`src/rtl/riscv_hazard_ctrl_if.sv`:
```
// Hazard-unit bus between the pipeline (master) and riscv_hazard_ctrl (slave).
// Carries D/E/M/B operand info in and per-stage stall/flush/forward controls out.
interface riscv_hazard_ctrl_if #(
  parameter int NSRC   = 2,
  parameter int REG_AW = 5,
  parameter int MC_W   = 6,
  parameter int CNT_W  = 32
);
  logic [NSRC-1:0]        i_src_enD;
  logic [NSRC*REG_AW-1:0] i_src_addrD;
  logic [NSRC-1:0]        i_src_enE;
  logic [NSRC*REG_AW-1:0] i_src_addrE;
  logic                   i_dst_wenE, i_dst_wenM, i_dst_wenB;
  logic [REG_AW-1:0]      i_dst_addrE, i_dst_addrM, i_dst_addrB;
  logic                   i_loadE;
  logic                   i_jalD;
  logic                   i_ex_branchE;
  logic                   i_bus_stallM;
  logic                   i_mc_startE;
  logic [MC_W-1:0]        i_mc_lat;
  logic                   o_stallF, o_stallFD, o_stallDE, o_stallEM, o_stallMB;
  logic                   o_flushFD, o_flushDE, o_flushEM, o_flushMB;
  logic [2*NSRC-1:0]      o_fwd_sel;
  logic                   o_mc_busy;
  logic [CNT_W-1:0]       o_perf_stall_cnt, o_perf_flush_cnt;

  modport master (
    output i_src_enD, i_src_addrD, i_src_enE, i_src_addrE,
           i_dst_wenE, i_dst_wenM, i_dst_wenB,
           i_dst_addrE, i_dst_addrM, i_dst_addrB,
           i_loadE, i_jalD, i_ex_branchE, i_bus_stallM, i_mc_startE, i_mc_lat,
    input  o_stallF, o_stallFD, o_stallDE, o_stallEM, o_stallMB,
           o_flushFD, o_flushDE, o_flushEM, o_flushMB,
           o_fwd_sel, o_mc_busy, o_perf_stall_cnt, o_perf_flush_cnt
  );

  modport slave (
    input  i_src_enD, i_src_addrD, i_src_enE, i_src_addrE,
           i_dst_wenE, i_dst_wenM, i_dst_wenB,
           i_dst_addrE, i_dst_addrM, i_dst_addrB,
           i_loadE, i_jalD, i_ex_branchE, i_bus_stallM, i_mc_startE, i_mc_lat,
    output o_stallF, o_stallFD, o_stallDE, o_stallEM, o_stallMB,
           o_flushFD, o_flushDE, o_flushEM, o_flushMB,
           o_fwd_sel, o_mc_busy, o_perf_stall_cnt, o_perf_flush_cnt
  );
endinterface

```
`src/rtl/riscv_hazard_ctrl.sv`:
```
// Hazard/scheduling unit for the 5-stage core: forwarding, load-use, mul/div and bus stalls,
// pending branch flush. Optional perf counters enabled by defining HAZARD_PERF_EN.
module riscv_hazard_ctrl #(
  parameter int NSRC   = 2,
  parameter int REG_AW = 5,
  parameter int MC_W   = 6,
  parameter int CNT_W  = 32
) (
  input  logic                clk,
  input  logic                rst_n,
  riscv_hazard_ctrl_if.slave  hz
);

  logic [MC_W-1:0]   mc_cnt_q, mc_cnt_d;
  logic              pend_flush_q, pend_flush_d;
  logic              ld_use, mc_busy;
  logic [4:0]        stall_v;
  logic [3:0]        flush_v;
  logic [2*NSRC-1:0] fwd_v;

  function automatic logic hit(input logic en, input logic [REG_AW-1:0] addr,
                               input logic wen, input logic [REG_AW-1:0] dst);
    return en & (addr != '0) & wen & (dst == addr);
  endfunction

  always_comb begin
    ld_use = 1'b0;
    fwd_v  = '0;
    for (int k = 0; k < NSRC; k++) begin
      if (hz.i_loadE && hit(hz.i_src_enD[k], hz.i_src_addrD[k*REG_AW +: REG_AW],
                            hz.i_dst_wenE, hz.i_dst_addrE))
        ld_use = 1'b1;
      if (hit(hz.i_src_enE[k], hz.i_src_addrE[k*REG_AW +: REG_AW], hz.i_dst_wenM, hz.i_dst_addrM))
        fwd_v[2*k +: 2] = 2'b01;
      else if (hit(hz.i_src_enE[k], hz.i_src_addrE[k*REG_AW +: REG_AW], hz.i_dst_wenB, hz.i_dst_addrB))
        fwd_v[2*k +: 2] = 2'b10;
    end
    if (!rst_n) fwd_v = '0;
  end

  // Busy already in the start cycle so the op is held for exactly i_mc_lat cycles.
  assign mc_busy = rst_n & ((hz.i_mc_startE & (hz.i_mc_lat != '0) & (mc_cnt_q == '0))
                            | (mc_cnt_q != '0));

  // stall_v = {F, FD, DE, EM, MB}; flush_v = {FD, DE, EM, MB}
  always_comb begin
    stall_v      = 5'b0;
    flush_v      = 4'b0;
    pend_flush_d = pend_flush_q;
    mc_cnt_d     = mc_cnt_q;
    if (hz.i_bus_stallM) begin
      stall_v = 5'b11110;
      flush_v = 4'b0001;
      if (hz.i_ex_branchE) pend_flush_d = 1'b1;
    end else if (mc_busy) begin
      stall_v = 5'b11100;
      flush_v = 4'b0010;
    end else if (hz.i_ex_branchE || pend_flush_q) begin
      flush_v      = 4'b1100;
      pend_flush_d = 1'b0;
    end else if (ld_use) begin
      stall_v = 5'b11000;
      flush_v = 4'b0100;
    end else if (hz.i_jalD) begin
      flush_v = 4'b1000;
    end
    if (!hz.i_bus_stallM) begin
      if (mc_cnt_q != '0)
        mc_cnt_d = mc_cnt_q - MC_W'(1);
      else if (hz.i_mc_startE && hz.i_mc_lat != '0)
        mc_cnt_d = hz.i_mc_lat - MC_W'(1);
    end
    if (!rst_n) begin
      stall_v = 5'b0;
      flush_v = 4'b0;
    end
  end

  always_ff @(posedge clk or negedge rst_n) begin
    if (!rst_n) begin
      mc_cnt_q     <= '0;
      pend_flush_q <= 1'b0;
    end else begin
      mc_cnt_q     <= mc_cnt_d;
      pend_flush_q <= pend_flush_d;
    end
  end

  assign {hz.o_stallF, hz.o_stallFD, hz.o_stallDE, hz.o_stallEM, hz.o_stallMB} = stall_v;
  assign {hz.o_flushFD, hz.o_flushDE, hz.o_flushEM, hz.o_flushMB}             = flush_v;
  assign hz.o_fwd_sel = fwd_v;
  assign hz.o_mc_busy = mc_busy;

`ifdef HAZARD_PERF_EN
  logic [CNT_W-1:0] perf_stall_q, perf_stall_d, perf_flush_q, perf_flush_d;

  // Saturating counters, cleared only by reset.
  always_comb begin
    perf_stall_d = perf_stall_q;
    perf_flush_d = perf_flush_q;
    if (stall_v[4] && perf_stall_q != '1) perf_stall_d = perf_stall_q + CNT_W'(1);
    if ((|flush_v) && perf_flush_q != '1) perf_flush_d = perf_flush_q + CNT_W'(1);
  end

  always_ff @(posedge clk or negedge rst_n) begin
    if (!rst_n) begin
      perf_stall_q <= '0;
      perf_flush_q <= '0;
    end else begin
      perf_stall_q <= perf_stall_d;
      perf_flush_q <= perf_flush_d;
    end
  end

  assign hz.o_perf_stall_cnt = perf_stall_q;
  assign hz.o_perf_flush_cnt = perf_flush_q;
`else
  assign hz.o_perf_stall_cnt = {CNT_W{1'b0}};
  assign hz.o_perf_flush_cnt = {CNT_W{1'b0}};
`endif

endmodule

```
`src/flat_wrapper.sv`:
```
// flat-port wrapper written by rule: the top's interface ports become plain ports
module riscv_hazard_ctrl_flat 
#(
  parameter int NSRC   = 2,
  parameter int REG_AW = 5,
  parameter int MC_W   = 6,
  parameter int CNT_W  = 32
)
  (clk, rst_n, hz_i_src_enD, hz_i_src_addrD, hz_i_src_enE, hz_i_src_addrE, hz_i_dst_wenE, hz_i_dst_wenM, hz_i_dst_wenB, hz_i_dst_addrE, hz_i_dst_addrM, hz_i_dst_addrB, hz_i_loadE, hz_i_jalD, hz_i_ex_branchE, hz_i_bus_stallM, hz_i_mc_startE, hz_i_mc_lat, hz_o_stallF, hz_o_stallFD, hz_o_stallDE, hz_o_stallEM, hz_o_stallMB, hz_o_flushFD, hz_o_flushDE, hz_o_flushEM, hz_o_flushMB, hz_o_fwd_sel, hz_o_mc_busy, hz_o_perf_stall_cnt, hz_o_perf_flush_cnt);
  riscv_hazard_ctrl_if #(.NSRC(NSRC), .REG_AW(REG_AW), .MC_W(MC_W), .CNT_W(CNT_W)) hz_i ();
  input  logic clk;
  input  logic rst_n;
  input wire logic [$bits(hz_i.i_src_enD)-1:0] hz_i_src_enD;
  input wire logic [$bits(hz_i.i_src_addrD)-1:0] hz_i_src_addrD;
  input wire logic [$bits(hz_i.i_src_enE)-1:0] hz_i_src_enE;
  input wire logic [$bits(hz_i.i_src_addrE)-1:0] hz_i_src_addrE;
  input wire logic [$bits(hz_i.i_dst_wenE)-1:0] hz_i_dst_wenE;
  input wire logic [$bits(hz_i.i_dst_wenM)-1:0] hz_i_dst_wenM;
  input wire logic [$bits(hz_i.i_dst_wenB)-1:0] hz_i_dst_wenB;
  input wire logic [$bits(hz_i.i_dst_addrE)-1:0] hz_i_dst_addrE;
  input wire logic [$bits(hz_i.i_dst_addrM)-1:0] hz_i_dst_addrM;
  input wire logic [$bits(hz_i.i_dst_addrB)-1:0] hz_i_dst_addrB;
  input wire logic [$bits(hz_i.i_loadE)-1:0] hz_i_loadE;
  input wire logic [$bits(hz_i.i_jalD)-1:0] hz_i_jalD;
  input wire logic [$bits(hz_i.i_ex_branchE)-1:0] hz_i_ex_branchE;
  input wire logic [$bits(hz_i.i_bus_stallM)-1:0] hz_i_bus_stallM;
  input wire logic [$bits(hz_i.i_mc_startE)-1:0] hz_i_mc_startE;
  input wire logic [$bits(hz_i.i_mc_lat)-1:0] hz_i_mc_lat;
  output wire logic [$bits(hz_i.o_stallF)-1:0] hz_o_stallF;
  output wire logic [$bits(hz_i.o_stallFD)-1:0] hz_o_stallFD;
  output wire logic [$bits(hz_i.o_stallDE)-1:0] hz_o_stallDE;
  output wire logic [$bits(hz_i.o_stallEM)-1:0] hz_o_stallEM;
  output wire logic [$bits(hz_i.o_stallMB)-1:0] hz_o_stallMB;
  output wire logic [$bits(hz_i.o_flushFD)-1:0] hz_o_flushFD;
  output wire logic [$bits(hz_i.o_flushDE)-1:0] hz_o_flushDE;
  output wire logic [$bits(hz_i.o_flushEM)-1:0] hz_o_flushEM;
  output wire logic [$bits(hz_i.o_flushMB)-1:0] hz_o_flushMB;
  output wire logic [$bits(hz_i.o_fwd_sel)-1:0] hz_o_fwd_sel;
  output wire logic [$bits(hz_i.o_mc_busy)-1:0] hz_o_mc_busy;
  output wire logic [$bits(hz_i.o_perf_stall_cnt)-1:0] hz_o_perf_stall_cnt;
  output wire logic [$bits(hz_i.o_perf_flush_cnt)-1:0] hz_o_perf_flush_cnt;
  assign hz_i.i_src_enD = hz_i_src_enD;
  assign hz_i.i_src_addrD = hz_i_src_addrD;
  assign hz_i.i_src_enE = hz_i_src_enE;
  assign hz_i.i_src_addrE = hz_i_src_addrE;
  assign hz_i.i_dst_wenE = hz_i_dst_wenE;
  assign hz_i.i_dst_wenM = hz_i_dst_wenM;
  assign hz_i.i_dst_wenB = hz_i_dst_wenB;
  assign hz_i.i_dst_addrE = hz_i_dst_addrE;
  assign hz_i.i_dst_addrM = hz_i_dst_addrM;
  assign hz_i.i_dst_addrB = hz_i_dst_addrB;
  assign hz_i.i_loadE = hz_i_loadE;
  assign hz_i.i_jalD = hz_i_jalD;
  assign hz_i.i_ex_branchE = hz_i_ex_branchE;
  assign hz_i.i_bus_stallM = hz_i_bus_stallM;
  assign hz_i.i_mc_startE = hz_i_mc_startE;
  assign hz_i.i_mc_lat = hz_i_mc_lat;
  assign hz_o_stallF = hz_i.o_stallF;
  assign hz_o_stallFD = hz_i.o_stallFD;
  assign hz_o_stallDE = hz_i.o_stallDE;
  assign hz_o_stallEM = hz_i.o_stallEM;
  assign hz_o_stallMB = hz_i.o_stallMB;
  assign hz_o_flushFD = hz_i.o_flushFD;
  assign hz_o_flushDE = hz_i.o_flushDE;
  assign hz_o_flushEM = hz_i.o_flushEM;
  assign hz_o_flushMB = hz_i.o_flushMB;
  assign hz_o_fwd_sel = hz_i.o_fwd_sel;
  assign hz_o_mc_busy = hz_i.o_mc_busy;
  assign hz_o_perf_stall_cnt = hz_i.o_perf_stall_cnt;
  assign hz_o_perf_flush_cnt = hz_i.o_perf_flush_cnt;
  riscv_hazard_ctrl #(.NSRC(NSRC), .REG_AW(REG_AW), .MC_W(MC_W), .CNT_W(CNT_W)) u_core (.clk(clk), .rst_n(rst_n), .hz(hz_i));
endmodule
```
`config.mk`:
```
export PLATFORM = ihp-sg13g2
export DESIGN_NAME = riscv_hazard_ctrl_flat
export DESIGN_NICKNAME = d
export VERILOG_FILES = /design/src/rtl/riscv_hazard_ctrl_if.sv /design/src/rtl/riscv_hazard_ctrl.sv /design/src/flat_wrapper.sv
export SDC_FILE = /design/constraint.sdc
export NUM_CORES = 1
export LEC_CHECK = 0
export ABC_AREA = 0
export ABC_CLOCK_PERIOD_IN_PS = 1800
export CORE_UTILIZATION = 41
export CTS_CLUSTER_DIAMETER = 40
export DETAILED_ROUTE_END_ITERATION = 10
export DONT_BUFFER_PORTS = 1
export PLACE_DENSITY = 0.56
export SYNTH_ARGS = -nofsm -noshare
export SYNTH_HDL_FRONTEND = slang
export SYNTH_SLANG_ARGS = --single-unit
```
`constraint.sdc`:
```
create_clock -name clk -period 1.8 [get_ports clk]
set_input_delay 0.18 -clock clk [delete_from_list [all_inputs] [get_ports clk]]
set_output_delay 0.18 -clock clk [all_outputs]
set_load 0.02 [all_outputs]
```
Word-level counts from Yosys, hierarchy flattened
Cells that the tools add are included.
- add/subtract/negate cells: 2
- equality and inequality tests: 8
- muxes and demuxes: 24
- bitwise gates (word level): 21
- reduce and logical (&&, ||, !) cells: 15
- operator list (kind ; number):
    == test 5 bit ; 6
    two-way mux 4 bit ; 7
    two-way mux 5 bit ; 5
    nonzero test 5 bit ; 4
    bitwise AND 1 bit ; 19
    two-way mux 6 bit ; 2
    nonzero test 6 bit ; 2
    subtractor 6 x 1 -> 6 bit (second input constant) ; 2
    two-way mux 2 bit ; 4
    zero test 6 bit ; 1
    two-way mux 1 bit ; 6
    != test 2 bit (second input constant) ; 2
    nonzero test 2 bit ; 2
    logical AND 1 bit ; 3
    AND reduction 3 bit ; 1
    AND reduction 2 bit ; 1
    logical OR 1 bit ; 1
    inverter 1 bit ; 1
    OR 1 bit ; 1
- register bits after elaboration: 7
- bits of input ports: 55
- output and inout port bits: 78
- logic and storage cells: 72

Logic depth before layout (Yosys ltp)
- depth in word-level cells: 12
- depth in mapped cells: 6
- mapped depth without buffers: 5

Least setup slack after synthesis
No wires, ideal clock.
- kind: in2out
- start: input hz_i_mc_lat[2]
- end: output hz_o_stallFD
- arrival time: 1.192 ns
- required time: 1.620 ns
- path slack: 0.428 ns
- cell stages on the path: 6
- buffers on the path: 1
- cells stage by stage: or4_1 -> o21ai_1 -> a21oi_1 -> nor2_1 -> o21ai_1 -> buf_1
- word-level cells in the longest chain between the ends: 8
- RTL lines (element ; RTL line ; RTL):
    from (decl) ; flat_wrapper.sv:28 ; input wire logic [$bits(hz_i.i_mc_lat)-1:0] hz_i_mc_lat;
    nonzero test 6 bit ; riscv_hazard_ctrl.sv:42 ; assign mc_busy = rst_n & ((hz.i_mc_startE & (hz.i_mc_lat != '0) & (mc_cnt_q == '0))
    bitwise AND 1 bit (2 in series) ; riscv_hazard_ctrl.sv:42 ;
    OR 1 bit ; riscv_hazard_ctrl.sv:43 ; | (mc_cnt_q != '0));
    bitwise AND 1 bit ; riscv_hazard_ctrl.sv:42 ;
    via hz_o_mc_busy ; flat_wrapper.sv:39 ; output wire logic [$bits(hz_i.o_mc_busy)-1:0] hz_o_mc_busy;
    two-way mux 5 bit ; riscv_hazard_ctrl.sv:55 ; end else if (mc_busy) begin
    two-way mux 5 bit ; riscv_hazard_ctrl.sv:51 ; if (hz.i_bus_stallM) begin
    two-way mux 5 bit ; riscv_hazard_ctrl.sv:73 ; if (!rst_n) begin
    to (decl) ; flat_wrapper.sv:30 ; output wire logic [$bits(hz_i.o_stallFD)-1:0] hz_o_stallFD;
The timed path passes the listed nets, and every way through them passes these cells.

Final worst setup path
- start: register u_core.mc_cnt_q[0]
- end: output hz_o_stallF
- word-level cells in the longest chain between the ends: 7
- elaborated cells between the ends (all ways): 8
- classes of those cells: mux (3); bitwise (3); reduce/logical (2)
- RTL lines (element ; RTL line ; RTL):
    from (decl) ; riscv_hazard_ctrl.sv:14 ; logic [MC_W-1:0] mc_cnt_q, mc_cnt_d;
    from (signal assigned) ; riscv_hazard_ctrl.sv:84 ; mc_cnt_q <= mc_cnt_d;
    zero test 6 bit ; riscv_hazard_ctrl.sv:42 ;
    bitwise AND 1 bit ; riscv_hazard_ctrl.sv:42 ;
    OR 1 bit (*) ; riscv_hazard_ctrl.sv:43 ;
    bitwise AND 1 bit (*) ; riscv_hazard_ctrl.sv:42 ;
    two-way mux 5 bit (*) ; riscv_hazard_ctrl.sv:55 ;
    two-way mux 5 bit (*) ; riscv_hazard_ctrl.sv:51 ;
    two-way mux 5 bit (*) ; riscv_hazard_ctrl.sv:73 ;
    to (decl) ; flat_wrapper.sv:29 ; output wire logic [$bits(hz_i.o_stallF)-1:0] hz_o_stallF;
Every way passes the cells marked *; elsewhere a longest branch is shown, timed or not.

==> summary.txt <==
Clock tree
  – CTS tree: done
  – CTS Hold Buffers Added: 0
  – Worst-path clk slew: 0.03 ns
  – Post-CTS Setup Inserts: 0
  – # H-tree levels: 1
  – Resize count post-CTS: 0
  – Total CTS buffers: 3
  – Clock Sinks: 7
  – Clock Latency Late Sink: 0.16 ns
  – Max Buffers Root-to-Sink: 2
  – Root Driver: buf_4

Worst setup path
  – Worst setup EP type: output pin
  – CP Class: reg -> out
  – Crit-path cells: or3_1 > nor3_2 > a21oi_1 > nor2_1 > o21ai_1
  – Worst setup SP type: register
  – Critical Path RT: 1.62 ns
  – Critical Path AT: roughly 1.3 ns
  – Max incr delay on CP: between 0.2 and 0.3 ns
  – Crit-path max FO: 6
  – Cell with the largest stage delay on the worst path: o21ai_1
  – Reg2reg path depth: 6

Timing
  – Final setup violation count: 0
  – Measured slew at the worst slew-check pin: 0.461 ns
  – Clock skew: 0.000148 ns
  – Max_slew headroom: 81.6%
  – Final hold viol count: 0
  – RSZ-0062 raised after global routing: false
  – Final Max Slew Viols: 0
  – Final Cycle Share: 80.7%
  – Setup ws final: 0.347 ns
  – Fin Setup TNS: 0 ns
  – WHS: 0.116 ns
  – Max-fanout violation count: 0
  – Period minus WS final: about 1.5 ns
  – Max Clock Freq: between 0.6 and 0.7 GHz

Final layout
  – Final nets: 246
  – Register area: 343 um^2
  – P&R area growth vs syn: 2.00%
  – Share of post-route cells with drive strength above 1: 3.68%
  – Post-route cell area: 0.00212 mm^2
  – N_diodes: 0
  – Fin cells: 190
  – Multi-input gate area: 0.00122 mm^2
  – Fill count: 322
  – Final core utilization: 44.3%

Detailed routing
  – Vias per Instance: 4.68
  – DRT iter0 DRCs: 52
  – 1st-pass router iterations: 4
  – DRC viols: 0
  – Wire per inst: 28.7 um
  – Antenna-violating nets left: 0
  – Drt total wl: around 5.5 mm
  – Vias: 890

Synthesis
  – Share of the synthesized area in the top cell type: 23.3%
  – Post-Syn Area: 0.00208 mm^2
  – Sequential share of the synthesized area: around 16%
  – Top-count cell post-synth: buf_1
  – Dominant cells by area after synthesis: buf_1, dfrbpq_1, xor2_1
  – Largest area contributor in the netlist: buf_1
  – Synth unique cells: 25
  – Post-synthesis register bit count: 7
  – Top cells by count, synth: buf_1, xor2_1, xnor2_1
  – Syn. warnings: 1
  – Syn avg cell area: 11.1 um^2
  – Post-synthesis cell count: 187
  – Primary FF master, synth: dfrbpq_1

Pwr
  – Pwr Total: 0.668 mW
  – Pwr dens: 315 mW/mm^2
  – Leakage power: 167 nW
  – Max VDD drop: 1.94 mV

Place
  – Buffers on Ports: 0
  – Post-DP HPWL: 5.07 mm
  – Area after DPL: just over 0.002 mm^2
  – Post-Place Cells: 186
  – Final GP Congestion: 0.646
  – Place WS: 0.489 ns

Floorplan
  – Die Y: 106 um
  – Io pins: ~130
  – DIE AREA: between 0.01 and 0.015 mm^2
  – Core Area: 0.00480 mm^2
  – Initial core utilization: between 40 and 50%
  – Floorplan die width: 106 um
  – Num tapcells: 0
  – # rows: 18

Job
  – Max-cap check violation count: 0

Global route
  – Number of global-route vias before repair: slightly below 1,000
  – Largest net degree at the start of global routing: 13
  – Initial antenna violation count: 0
  – Global route overflow: 0
  – First-pass GRT wire length: 7.76 mm
  – Global Route Usage Sum: under 10%

Status
  – Outcome: finished clean

Min path
  – Hold Crit Class: in -> async
## report_power, final
| part | switching [mW] | internal, mW | total, mW |
|---|---|---|---|
| Combinational | 0.149 | 0.0924 | 0.242 |
| Sequential | 0.0303 | 0.298 | 0.329 |
| Clock | 0.0354 | 0.0624 | 0.0980 |
| Total | 0.215 | 0.453 | 0.668 |
## routing by layer
layer	up-vias	global-route usage, %	wire length (um)
Metal1	508	-	-
Metal2	380	16.7	2990
Metal3	2	10.3	2450
Metal4	0	0	23
Metal5	-	0	0
## worst max-delay path, delay by kind of cell, from the launching register on
family	cells	cell delay, ns
and+or+nand+nor	3	0.52
DFF	1	0.21
AOI/OAI and AO/OA	2	0.38
## final timing paths
check                                                     from                         endpoint  slack (ns)
worst max-delay path            u_core.mc_cnt_q[0]$_DFFE_PN0P_                      hz_o_stallF        0.35
worst min-delay path                                     rst_n   u_core.mc_cnt_q[5]$_DFFE_PN0P_        0.12
worst max register to register  u_core.mc_cnt_q[0]$_DFFE_PN0P_  u_core.pend_flush_q$_DFFE_PN0P_        0.68
worst min register to register  u_core.mc_cnt_q[2]$_DFFE_PN0P_   u_core.mc_cnt_q[2]$_DFFE_PN0P_        0.30
max in group asynchronous                                rst_n   u_core.mc_cnt_q[1]$_DFFE_PN0P_        1.66
min in group clk                               hz_i_bus_stallM  u_core.pend_flush_q$_DFFE_PN0P_        0.15
## cell type report
type / count / share of cell area, %
tie cells: 65 / 22.2
inverters: 4 / 1.02
clock buffers: 3 / 2.05
multi-input cells: 108 / 57.6
repair buffers: 2 / 0.683
clock inverters: 1 / 0.256
flip-flops and latches: 7 / 16.1
## cell families after synthesis
| family | count (synthesis) | synth area share (%) |
|---|---|---|
| flip-flops | 7 | 16.5 |
| other | 1 | 0.348 |
| XOR/XNOR | 33 | 23.0 |
| buffers and inverters | 71 | 24.4 |
| AND/OR/NAND/NOR | 54 | 25.4 |
| AO/OA/AOI/OAI | 19 | 8.62 |
| multiplexers | 2 | 1.74 |
## flip-flops by register name, indices dropped and copies added, names as in the netlist
signal / flops
u_core.mc_cnt_q: 6
u_core.pend_flush_q: 1
## cell usage in the layout, fill, tap and decap left out, types with 4 or more instances in the layout
cell type and count:
dfrbpq_1 7, or3_1 4, nor3_1 10, nor2_1 11, tielo 65, o21ai_1 11
nand4_1 7, nor4_1 5, xnor2_1 15, a21oi_1 6, inv_1 5, xor2_1 18
No activity file was read; power rests on OpenSTA's default activity.
